### src/rtl/retire_trace_packer_if.sv
// retire_trace_packer_if: retirement capture inputs plus the outgoing byte stream.
// The master modport is the packer's view; slave is the core/sink side.
interface retire_trace_packer_if;
    logic        retire_valid;
    logic [31:0] retire_pc;
    logic [31:0] retire_instr;
    logic        retire_reg_write;
    logic [4:0]  retire_rd;
    logic [31:0] retire_data;
    logic        m_valid;
    logic        m_ready;
    logic [7:0]  m_data;
    logic        m_last;
    modport master (
        input  retire_valid, retire_pc, retire_instr, retire_reg_write, retire_rd, retire_data, m_ready,
        output m_valid, m_data, m_last
    );
    modport slave (
        output retire_valid, retire_pc, retire_instr, retire_reg_write, retire_rd, retire_data, m_ready,
        input  m_valid, m_data, m_last
    );
endinterface

### src/rtl/retire_trace_packer.sv
// retire_trace_packer: FIFOs retired instructions and serialises each into a byte packet.
// TRACE_COMPRESS_EN shortens packets of non-writing instructions to 10 bytes.
module retire_trace_packer #(
    parameter int         DEPTH  = 8,
    parameter int         ADDR_W = 3,
    parameter logic [7:0] HEADER = 8'hA5
) (
    input  logic                  clk,
    input  logic                  reset,
    retire_trace_packer_if.master bus,
    output logic [ADDR_W:0]       fifo_level,
    output logic [15:0]           overflow_count
);
    typedef struct packed {
        logic [31:0] pc;
        logic [31:0] instr;
        logic [31:0] data;
        logic [4:0]  rd;
        logic        reg_write;
    } rec_t;
    typedef enum logic {IDLE, SEND} state_t;

    state_t            state, state_n;
    rec_t              mem [DEPTH];
    rec_t              pkt;
    logic [ADDR_W-1:0] wr_ptr, rd_ptr;
    logic [3:0]        idx, last_idx;
    logic              drop_pending, pkt_drop, empty, full, hs, done, pop, push, drop;
    logic [7:0]        bytes [16];

    assign empty       = fifo_level == '0;
    assign full        = fifo_level == (ADDR_W+1)'(DEPTH);
    assign bus.m_valid = state == SEND;
    assign hs          = bus.m_valid && bus.m_ready;
    assign push        = bus.retire_valid && (!full || pop);
    assign drop        = bus.retire_valid && !push;
`ifdef TRACE_COMPRESS_EN
    assign last_idx = pkt.reg_write ? 4'd13 : 4'd9;
`else
    assign last_idx = 4'd13;
`endif

    // Finishing a packet and sitting idle both hand the FIFO head straight to the packet register.
    always_comb begin
        done    = state == IDLE || (hs && idx == last_idx);
        pop     = done && !empty;
        state_n = done ? (empty ? IDLE : SEND) : state;
    end

    always_ff @(posedge clk) begin
        if (!reset) state <= IDLE;
        else        state <= state_n;
    end

    always_comb begin
        bytes    = '{default: 8'h00};
        bytes[0] = HEADER + {7'd0, pkt_drop};
        bytes[1] = {pkt.reg_write, 2'b00, pkt.rd};
        {bytes[2], bytes[3], bytes[4], bytes[5]}     = pkt.pc;
        {bytes[6], bytes[7], bytes[8], bytes[9]}     = pkt.instr;
        {bytes[10], bytes[11], bytes[12], bytes[13]} = pkt.data;
    end

    assign bus.m_data = bus.m_valid ? bytes[idx] : 8'h00;
    assign bus.m_last = bus.m_valid && idx == last_idx;

    always_ff @(posedge clk) begin
        if (push) mem[wr_ptr] <= '{bus.retire_pc, bus.retire_instr, bus.retire_data, bus.retire_rd, bus.retire_reg_write};
        if (pop)  pkt <= mem[rd_ptr];
    end

    always_ff @(posedge clk) begin
        if (!reset) begin
            wr_ptr         <= '0;
            rd_ptr         <= '0;
            fifo_level     <= '0;
            overflow_count <= '0;
            drop_pending   <= 1'b0;
            pkt_drop       <= 1'b0;
            idx            <= '0;
        end else begin
            if (push) wr_ptr <= wr_ptr + 1'b1;
            if (pop) begin
                rd_ptr   <= rd_ptr + 1'b1;
                idx      <= '0;
                pkt_drop <= drop_pending;
            end else if (hs) begin
                idx <= idx + 4'd1;
            end
            fifo_level   <= fifo_level + (ADDR_W+1)'(push) - (ADDR_W+1)'(pop);
            // A drop coinciding with a load is charged to the following packet.
            drop_pending <= pop ? drop : (drop_pending | drop);
            if (drop && overflow_count != 16'hFFFF) overflow_count <= overflow_count + 16'd1;
        end
    end
endmodule

### src/flat_wrapper.sv
// flat-port wrapper written by rule: the top's interface ports become plain ports
module retire_trace_packer_flat 
#(
    parameter int         DEPTH  = 8,
    parameter int         ADDR_W = 3,
    parameter logic [7:0] HEADER = 8'hA5
)
  (clk, reset, fifo_level, overflow_count, bus_retire_valid, bus_retire_pc, bus_retire_instr, bus_retire_reg_write, bus_retire_rd, bus_retire_data, bus_m_ready, bus_m_valid, bus_m_data, bus_m_last);
  retire_trace_packer_if bus_i ();
  input  logic clk;
  input  logic reset;
  output logic [ADDR_W:0] fifo_level;
  output logic [15:0] overflow_count;
  input wire logic [$bits(bus_i.retire_valid)-1:0] bus_retire_valid;
  input wire logic [$bits(bus_i.retire_pc)-1:0] bus_retire_pc;
  input wire logic [$bits(bus_i.retire_instr)-1:0] bus_retire_instr;
  input wire logic [$bits(bus_i.retire_reg_write)-1:0] bus_retire_reg_write;
  input wire logic [$bits(bus_i.retire_rd)-1:0] bus_retire_rd;
  input wire logic [$bits(bus_i.retire_data)-1:0] bus_retire_data;
  input wire logic [$bits(bus_i.m_ready)-1:0] bus_m_ready;
  output wire logic [$bits(bus_i.m_valid)-1:0] bus_m_valid;
  output wire logic [$bits(bus_i.m_data)-1:0] bus_m_data;
  output wire logic [$bits(bus_i.m_last)-1:0] bus_m_last;
  assign bus_i.retire_valid = bus_retire_valid;
  assign bus_i.retire_pc = bus_retire_pc;
  assign bus_i.retire_instr = bus_retire_instr;
  assign bus_i.retire_reg_write = bus_retire_reg_write;
  assign bus_i.retire_rd = bus_retire_rd;
  assign bus_i.retire_data = bus_retire_data;
  assign bus_i.m_ready = bus_m_ready;
  assign bus_m_valid = bus_i.m_valid;
  assign bus_m_data = bus_i.m_data;
  assign bus_m_last = bus_i.m_last;
  retire_trace_packer #(.DEPTH(DEPTH), .ADDR_W(ADDR_W), .HEADER(HEADER)) u_core (.clk(clk), .reset(reset), .bus(bus_i), .fifo_level(fifo_level), .overflow_count(overflow_count));
endmodule
### config.mk
export PLATFORM = asap7
export DESIGN_NAME = retire_trace_packer_flat
export DESIGN_NICKNAME = d
export VERILOG_FILES = /design/src/rtl/retire_trace_packer_if.sv /design/src/rtl/retire_trace_packer.sv /design/src/flat_wrapper.sv
export SDC_FILE = /design/constraint.sdc
export NUM_CORES = 1
export LEC_CHECK = 0
export BUFFER_PORTS_ARGS = -buffer_cell BUFx2_ASAP7_75t_R
export CORE_AREA = 1.2 1.2 51.7 51.9
export CORNER = WC
export DETAILED_ROUTE_END_ITERATION = 16
export DIE_AREA = 0 0 52.9 53.1
export PLACE_DENSITY = 0.45
export SYNTH_ARGS = -nofsm -noshare
export SYNTH_HDL_FRONTEND = slang
export SYNTH_SLANG_ARGS = --single-unit
### constraint.sdc
# times in ps, capacitances in fF
create_clock -name clk -period 1250 [get_ports clk]
set_input_delay 250 -clock clk [delete_from_list [all_inputs] [get_ports clk]]
set_output_delay 250 -clock clk [all_outputs]
set_load 1 [all_outputs]
* After elaboration in Yosys (flattened, before gate mapping)
Memories as Yosys holds them, arrays and structs flattened. A register that Yosys moved wholly into a read port is not among the register bits. Index checks and enable logic that the tools add are counted. W data, S select, Z words.
Word-level totals: input bits 106, word-level logic and storage cells 46, register bits after elaboration 33, latch bits 0, memories 1, output and inout port bits 30, memory bits (read-only) 0, bits in writable memories 816
Cells by class: add/sub/neg operators 7, eq/ne operators 3, bitwise operators 4, reductions and logical operators 14, shift-type cells 0, $mul 0, magnitude comparators 1, multiplexer cells 8, divide/modulo/power cells 0
Memories:
- u_core.mem | words 8, bits a word 102, rd ports 1, clocked after memory_dff 1, write ports 1, line retire_trace_packer.sv:24 | rec_t mem [DEPTH];
Operators with widths (count):
- $bmux W8 S4 | 1
- $mux W8 | 3
- $add A16 B1 Y16 const B | 1
- $ne A16 B16 Y1 const B | 1
- $add A8 B1 Y8 const A | 1
- $eq A4 B4 Y1 const B | 2
- $logic_and A1 B1 Y1 | 7
- $add A3 B1 Y3 const B | 2
- $ge A5 B5 Y1 const B | 1
- $not A4 Y5 | 1
- $add A4 B1 Y4 | 1
- $add A4 B1 Y4 const B | 1
- $logic_not A4 Y1 | 1
- $mux W1 | 4
- $sub A4 B1 Y4 | 1
- $logic_not A1 Y1 | 3
- $logic_or A1 B1 Y1 | 2
- $not A1 Y1 | 2
- $reduce_or A2 Y1 | 1
- $or A1 B1 Y1 | 1

* Longest topological paths before layout
Gate-level depths: netlist (run 1).
depth in word-level cells 10, mapped depth 10, gate-level depth less buffers 8

* Least setup slack after synthesis (run 1)
Ideal clock, no wire load.
path kind register -> output, start point reg u_core.idx[1], end point out bus_m_data[3], slack 595.3 ps, path buffers 2, cell stages (with the launch flop) 8, required time 1000.0 ps, arrival 404.7 ps, cells stage by stage DFFHQNx1 -> BUFx2 -> NAND2x1 -> BUFx2 -> NOR2x1 -> AO221x1 -> OA211x2 -> OA21x2
Between the ends: longest elaborated chain between the ends 5
RTL lines:
- start, declared | line retire_trace_packer.sv:27 | logic [3:0] idx, last_idx;
- start signal, assigned | line retire_trace_packer.sv:88 | idx <= idx + 4'd1;
- $not A4 Y5 (implied by the code) | line retire_trace_packer.sv:64 | assign bus.m_data = bus.m_valid ? bytes[idx] : 8'h00;
- $bmux W8 S4 | line retire_trace_packer.sv:64
- $mux W8 (implied by the code) (2 in a row) | line retire_trace_packer.sv:64
- $mux W8 | line retire_trace_packer.sv:64
- end, declared | line flat_wrapper.sv:22 | output wire logic [$bits(bus_i.m_data)-1:0] bus_m_data;
Every way passes these cells. The select of a mux whose other input is x is not followed.

* Final worst setup path (run 1)
start point reg u_core.idx[1], end point out bus_m_data[0]
The elaborated chain is that of the path after synthesis.

==> results.cfg, run 1 <==
[status]
outcome = finished clean

[critical_path]
critPathCapture = bus_m_data[0]
arrival_ps = 819
critical_path.max_fanout = 57
r2r.worst_path.cells = 5
crit_type = reg2out
crit_start = u_core.idx[1]
critical_path_required_ps = 1000
start_kind = register
r2r-start = u_core.idx[1]
regToRegEndpoint = u_core.mem[3][36]
r2r_slack_ps = 434
crit_path_end_kind = output pin

[cts]
postCtsSetupBuffers = 0
clk_latency_ps = 135
clock_sinks = 951
cts_resized = 0
root_buffer = BUFx16f
cts_max_path_buffers = 3
path_clk_slew_ps = 22
htree_num_levels = 2
cts_hold_buf = 0
cts_tree = built
cts_buffers = 56

[global_routing]
grt_start_max_net_pins = 105
grt_pass1_wl_mm = 23.50
grt_pass1_vias = 36560
grt_use_total_pct = 6.809
grt-ovfl-total = 0

[die]
die_y_um = 53.10
die_x_um = 52.90
core_um2 = 2547
initial_core_util_pct = 24.90
placementRows = 187
pin_count = 136
die-area_um2 = 2809

[timing]
relSlewSlack_pct = 13.85
final.period_utilization_pct = 85.52
fmax_ghz = 0.9354
setup_viol = 0
fin_hold_ws_ps = 84.90
timing_hold_violations_final = 0
min_period_ps = 1069
fin_skew_ps = 16.49
tightest_slew_ps = 275.7
slew_viol_final = 0
rsz0062_at_grt = false
tns_ps = 0

[detailed_routing]
drc = 0
avgViaCountPerCell = 7.549
first_pass_iters = 4
drt.antenna.violating_nets = 0
post_drt_wl_per_cell_um = 2.984
vias = 41740
dr.first_iter.drc_count = 1022
postRouteWirelength_mm = 16.50

[synth]
ys_warn_count = 1
synth.ff_latch_count = 951
async_flop_share_pct = 0
synth_flop_cell = DFFHQNx1
synth_nets = 5182
ys_types = 42
synth.avg_cell_area_um2 = 0.1249
yosysTopAreaCellShare_pct = 43.74
synth_top_cell_by_area = DFFHQNx1
seq_area_frac_synth_pct = 43.74
synth.area.top_cells = DFFHQNx1, AO21x1, NOR2x1
syn_area_um2 = 634.0
syn-instance-count = 5075

[hold_path]
min_path_type = reg2reg

[place]
dpl.hpwl_mm = 10.00
port-buffer-count = 135
gp_congestion = 0.5394

[finish]
num-fill-cells = 11160
layout_common_cells = DFFHQNx1, AO21x1, NOR2x1
nets = 5027
syn_to_final_growth_pct = 4.565
antenna_cells = 0
drive_above_1_share_pct = 16.96
layout_commonest_cell = DFFHQNx1

[pwr]
finalPower_mw = 3.197
p_leak_nw = 7692
ir_worst_vdd_mv = 1.501
powerDensity_nw_per_um2 = 4822

[flow_run]
maxCapViolCount = 0
-- through the flow --
step           std cells  utilization, %  setup slack, ps  cell area [um2]
2_1_floorplan       5075               -            595.3            634.0
5_1_grt             5529           26.03            142.2            663.0
4_1_cts             5528           26.02            172.8            662.5
3_3_place_gp        5424           24.79            344.3            631.2
3_5_place_dp        5424           24.79            337.1            631.2
6_report            5529           26.03            181.0            663.0
-- cell families (layout without fill, tap and decap cells) --
kind of cell	count (synthesis)	after routing	synth area share (%)
xor+xnor	9	9	0.2277
simple gates	1600	1600	22.20
fa+ha+maj	1	1	0.03219
flops	951	951	43.74
compound gates	1544	1544	24.18
buf+inv	970	861	9.621
-- worst min path at each step --
stage / slack, ps / start / endpoint / depth (start not counted)
final: 85 / u_core.overflow_count[15] / u_core.overflow_count[15] / 1
after global routing: 89 / u_core.overflow_count[15] / u_core.overflow_count[15] / 1
after CTS: 86 / u_core.overflow_count[15] / u_core.overflow_count[15] / 1
after detailed placement: 85 / u_core.overflow_count[15] / u_core.overflow_count[15] / 1
after global placement: 84 / u_core.overflow_count[15] / u_core.overflow_count[15] / 1
after floorplan: 81 / u_core.overflow_count[12] / u_core.overflow_count[12] / 1
-- final cells by class --
type	instances	area (um2)	share of cell area (%)
sequential	951	277.5	41.85
tap	563	16.42	2.476
timing repair buffer	209	17.89	2.698
clock inverter	7	0.6998	0.1056
inverter	548	24.12	3.637
multi-input combinational	3154	295.7	44.61
clock buffer	97	30.65	4.623
-- routing by layer --
layer  global-route usage, %  part of all wire [%]  vias to the layer above  routed length [um]
M3                     13.31                    46                     1382                7617
M5                     1.641                   3.2                        0                 533
M7                         0                     0                        -                   0
M4                     1.591                   5.9                      221                 979
M1                         -                     -                    16530                   -
M2                     16.65                    45                    23610                7370
M6                         0                     0                        0                   0
-- flip-flops by register name, indices dropped and copies added (netlist names) --
| register | cells |
|---|---|
| u_core.overflow_count | 16 |
| u_core.drop_pending | 1 |
| u_core.mem | 816 |
| u_core.bus.m_valid | 1 |
| u_core.fifo_level | 4 |
| u_core.bytes | 102 |
| u_core.wr_ptr | 3 |
| u_core.idx | 4 |
| u_core.rd_ptr | 3 |
| u_core.pkt_drop | 1 |
-- Yosys cell counts, drive strengths merged, types with 3 or more instances --
library cell / number
DFFHQN: 951
AO21: 948
NOR2: 639
INV: 548
OA211: 444
NAND2: 440
BUF: 422
AND3: 235
OR3: 227
AOI21: 106
AND2: 26
OR4: 20
OA21: 16
OAI21: 10
XNOR2: 8
AND4: 5
AO221: 3
AO31: 3
AO32: 3
OAI22: 3
OR5: 3
-- worst max-delay path, stage by stage (launching register included) --
cell,delay (ps)
DFFHQNx3,204
INVx1,174
OA211x2,115
AO21x1,35
OA211x2,49
OA21x2,52
BUFx2,39
-- where the power goes --
group          total, mW  internal [mW]  switching (mW)
registers           1.36           1.17           0.184
logic               1.15          0.619           0.528
clock network      0.687          0.427           0.260
total               3.20           2.22           0.972
Note: power is estimated with default switching activity, not from simulation.
==> run 2: changes to the inputs <==
--- a/config.mk
+++ b/config.mk
@@ -10,7 +10,7 @@
 export CORNER = WC
 export DETAILED_ROUTE_END_ITERATION = 16
 export DIE_AREA = 0 0 52.9 53.1
-export PLACE_DENSITY = 0.45
+export PLACE_DENSITY = 0.44
 export SYNTH_ARGS = -nofsm -noshare
 export SYNTH_HDL_FRONTEND = slang
 export SYNTH_SLANG_ARGS = --single-unit
==> constraint.sdc (replaced) <==
# times in ps, capacitances in fF
create_clock -name clk -period 1200 [get_ports clk]
set_input_delay 240 -clock clk [delete_from_list [all_inputs] [get_ports clk]]
set_output_delay 240 -clock clk [all_outputs]
set_load 1 [all_outputs]
==> run 2 against run 1 <==
Net effect: critical path depth stayed put; non-clock buffer count is 2 lower; cell count hardly changed; clock-buffer cell count is 9 lower; total power is 3.3% higher; sequential share of layout area is 0.083 points higher; global-route usage is 0.14 points higher; first-iteration DRC count is 8.7% lower; critical path type unchanged; core utilization is 0.051 points lower; largest cell class unchanged.
==> results.cfg, run 2 (same netlist as run 1, synthesis figures left out) <==
[critical_path]
regToRegEndpoint = u_core.mem[7][46]
r2r.worst_path.cells = 6
slowest_delay_ps = 169
crit_path_end_kind = output pin
crit_type = reg2out
start_kind = register
arrival_ps = 715
r2r-start = u_core.idx[0]
critical_path_required_ps = 960
r2r_slack_ps = 392
critical_path.max_fanout = 30
crit_start = u_core.idx[1]
path_cells = NAND2x1 > NOR2x1 > OR4x1 > AO32x1 > AND2x2 > BUFx2
crit_path_top_delay_cell = DFFHQNx3

[place]
port-buffer-count = 135
placed_area_um2 = 631.2
dpl.hpwl_mm = 10.09
gp_congestion = 0.5380
place_ws_ps = 341.6

[timing]
tns_ps = 0
final.period_utilization_pct = 79.57
setup_viol = 0
fin_skew_ps = 16.66
slew_viol_final = 0
rsz0062_at_grt = false
min_period_ps = 954.9
relSlewSlack_pct = 0.3874
timing_hold_violations_final = 0
tightest_slew_ps = 318.8
worst_slack_ps = 245.1
fin_hold_ws_ps = 84.68
fmax_ghz = 1.047

[cts]
cts_max_path_buffers = 3
clk_latency_ps = 137
cts_resized = 0
cts_hold_buf = 0
cts_tree = built
clock_sinks = 951
path_clk_slew_ps = 23
root_buffer = BUFx16f
cts_buffers = 57
htree_num_levels = 2
postCtsSetupBuffers = 0

[pwr]
p_leak_nw = 7656
powerDensity_nw_per_um2 = 4993
ir_worst_vdd_mv = 1.726
pwr-share-comb_pct = 35.9
p_sw_mw = 1.017
switching_share_pct = 30.78
seqPwrFrac_pct = 43.1
p_clk_share_pct = 21.0
p_int_mw = 2.279

[finish]
antenna_cells = 0
layout_common_cells = DFFHQNx1, AO21x1, NOR2x1
syn_to_final_growth_pct = 4.358
largest_register_ffs = 816
layout_commonest_cell = DFFHQNx1
top_register = u_core.mem
drive_above_1_share_pct = 16.91
nets = 5026
stdcell_area_um2 = 661.7

[global_routing]
use_m2_pct = 17.18
grt-ovfl-total = 0
grt_pass1_wl_mm = 23.94
top_usage_layer = M2
grt_start_max_net_pins = 97
use_m3_pct = 13.48
grt_use_total_pct = 6.951
use_m4_pct = 1.489
grt_pass1_vias = 36810

[die]
initial_core_util_pct = 24.90
placementRows = 187
die_x_um = 52.90
die_y_um = 53.10
pin_count = 136
die-area_um2 = 2809
core_um2 = 2547

[detailed_routing]
dr.first_iter.drc_count = 933
postRouteWirelength_mm = 16.83
first_pass_iters = 5
drc = 0
drt.antenna.violating_nets = 0
avgViaCountPerCell = 7.642
vias = 42230
post_drt_wl_per_cell_um = 3.045

[hold_path]
hold-path-cell-count = 1
min_to = u_core.overflow_count[15]
min_path_type = reg2reg
hp-start = u_core.overflow_count[15]

[flow_run]
maxCapViolCount = 0

[status]
outcome = finished clean
==> run 2: worst max-delay path: cells and delay by family (launching register included) <==
family / cells / cell delay [ps]
AND/OR/NAND/NOR: 4 / 302
flip-flops: 1 / 169
AO/OA/AOI/OAI: 1 / 68
buffers and inverters: 1 / 32
==> run 2: worst max path at each step <==
stage,endpoint,cells past startpoint
after detailed placement,u_core.mem[3][76],6
after global routing,bus_m_data[0],7
after global placement,u_core.mem[3][56],6
final,bus_m_data[4],6
after CTS,bus_m_data[0],7
after floorplan,bus_m_data[3],7
==> run 2: per-stage QoR <==
step / utilization [%] / cells / total power [mW]
after floorplan: - / 5075 / 2.486
after global placement: 24.79 / 5423 / 2.637
after detailed placement: 24.79 / 5423 / 2.638
after CTS: 25.98 / 5526 / 3.326
after global routing: 25.98 / 5526 / 3.428
final: 25.98 / 5526 / 3.304
==> run 2: layer usage <==
metal  wire [um]  vias to the layer above  share of wire [%]
M1             -                    16530                  -
M2          7474                    24040                 44
M3          7741                     1474                 46
M4          1028                      189                6.1
M5           586                        0                3.5
M6             0                        0                  0
M7             0                        -                  0
==> run 2: layout make-up <==
| class | count | area [um2] |
|---|---|---|
| clock buffer | 88 | 28.43 |
| clock inverter | 15 | 2.012 |
| fill | 11110 | 1885 |
| inverter | 548 | 24.12 |
| multi-input combinational | 3154 | 295.7 |
| sequential | 951 | 277.5 |
| tap | 563 | 16.42 |
| timing repair buffer | 207 | 17.48 |
==> run 2: power by group through the flow <==
stage                     sequential [mW]  clock, mW  combinational (mW)
after floorplan                      1.41          0                1.07
after global placement               1.45          0                1.19
after detailed placement             1.45          0                1.19
after CTS                            1.42      0.707                1.19
after global routing                 1.44      0.729                1.26
final                                1.42      0.694                1.19
==> run 3: changes to the inputs <==
==> constraint.sdc (replaced) <==
# times in ps, capacitances in fF
create_clock -name clk -period 980 [get_ports clk]
set_input_delay 196 -clock clk [delete_from_list [all_inputs] [get_ports clk]]
set_output_delay 196 -clock clk [all_outputs]
set_load 1 [all_outputs]
==> run 3 against run 2 <==
Net effect: clock skew shrank 1.8 ps; sequential cell count is the same; combinational power grew 23%; worst hold slack lost 0.38 ps; clock power grew 31%; non-clock buffer count grew 7; global-route usage is essentially flat; routed wire length shrank 0.26%; largest power group unchanged; core utilization grew 0.16 points; worst setup slack lost 190 ps.
==> results.cfg, run 3 (same netlist as run 1, synthesis figures left out) <==
[status]
outcome = finished clean

[die]
die_x_um = 52.90
pin_count = 136
core_um2 = 2547
die_y_um = 53.10
initial_core_util_pct = 24.90
placementRows = 187
die-area_um2 = 2809

[timing]
tightest_slew_ps = 308.4
min_period_ps = 921.9
timing_hold_violations_final = 0
setup_viol = 0
fin_skew_ps = 14.82
final.period_utilization_pct = 94.07
fin_hold_ws_ps = 84.30
worst_slack_ps = 58.11
tns_ps = 0
relSlewSlack_pct = 3.615
slew_viol_final = 0
rsz0062_at_grt = false
fmax_ghz = 1.085

[detailed_routing]
wl_m2_mm = 7.459
vias = 41830
drt.antenna.violating_nets = 0
drc = 0
avgViaCountPerCell = 7.553
post_drt_wl_per_cell_um = 3.031
dr.first_iter.drc_count = 876
postRouteWirelength_mm = 16.79
wl_m4_mm = 1.000
wl_m3_mm = 7.779
first_pass_iters = 4

[finish]
antenna_cells = 0
stdcell_area_um2 = 665.8
final_cells = 5538
largest_register_ffs = 816
layout_commonest_cell = DFFHQNx1
nets = 5033
top_register = u_core.mem
syn_to_final_growth_pct = 5.004
layout_common_cells = DFFHQNx1, AO21x1, NOR2x1
drive_above_1_share_pct = 17.11

[cts]
cts_buffers = 57
root_buffer = BUFx16f
cts_max_path_buffers = 3
path_clk_slew_ps = 24
cts_hold_buf = 0
cts_resized = 0
cts_tree = built
clock_sinks = 951
htree_num_levels = 2
clk_latency_ps = 134
postCtsSetupBuffers = 0

[global_routing]
grt_start_max_net_pins = 82
grt_pass1_vias = 36660
grt_pass1_wl_mm = 23.86
grt_use_total_pct = 6.930
grt-ovfl-total = 0

[place]
gp_congestion = 0.5381
dpl.hpwl_mm = 10.25
port-buffer-count = 135
place_inst = 5430
place_ws_ps = 203.3
placed_area_um2 = 632.2

[critical_path]
start_kind = register
crit_type = reg2out
crit_path_end_kind = output pin
critical_path_required_ps = 784
arrival_ps = 726
critical_path.max_fanout = 30

[flow_run]
maxCapViolCount = 0

[pwr]
p_leak_nw = 7757
ir_worst_vdd_mv = 2.357
powerDensity_nw_per_um2 = 6176

[hold_path]
min_path_type = reg2reg
-- run 3: per-stage QoR --
| stage | utilization (%) | total power [mW] |
|---|---|---|
| CTS | 26.14 | 4.140 |
| global placement | 24.83 | 3.234 |
| global route | 26.14 | 4.265 |
| finish | 26.14 | 4.112 |
| detailed placement | 24.83 | 3.237 |
| floorplan | - | 3.042 |
-- run 3: cell type report --
class / count / area [um2]
Fill cell: 11250 / 1881
Sequential cell: 951 / 277.5
Inverter: 548 / 24.12
Timing Repair Buffer: 214 / 18.44
Multi-Input combinational cell: 3154 / 295.7
Clock buffer: 88 / 31.00
Tap cell: 563 / 16.42
Clock inverter: 20 / 2.581
-- run 3: path summary, 6_finish.rpt --
| path | startpoint | endpoint | slack, ps | cells after the start |
|---|---|---|---|---|
| setup reg to reg | u_core.idx[0] | u_core.mem[2][92] | 227 | 6 |
| setup / recovery | u_core.idx[1] | bus_m_data[4] | 58 | 6 |
| hold reg to reg | u_core.overflow_count[15] | u_core.overflow_count[15] | 84 | 1 |
| hold / removal | u_core.overflow_count[15] | u_core.overflow_count[15] | 84 | 1 |
-- run 3: report_power, final --
group          total, mW  switching [mW]  leakage (nW)  internal, mW
sequential          1.74           0.239          2940          1.49
clock              0.912           0.348           721         0.564
combinational       1.46           0.673          4100         0.786
total               4.11            1.26          7760          2.84
-- run 3: metal layers --
metal | vias up | track usage [%] | part of all wire, %
M4 | 190 | 1.561 | 6.0
M5 | 0 | 1.697 | 3.3
M2 | 23750 | 16.93 | 44
M3 | 1342 | 13.58 | 46
M1 | 16550 | - | -
M7 | - | 0 | 0
M6 | 0 | 0 | 0
-- run 3: critical path, stage by stage, from the launching register on --
cell and delay, ps:
DFFHQNx3 175, INVx1 157, AND2x2 82, AO221x1 46, AO32x1 59, AND2x2 43
BUFx2 29
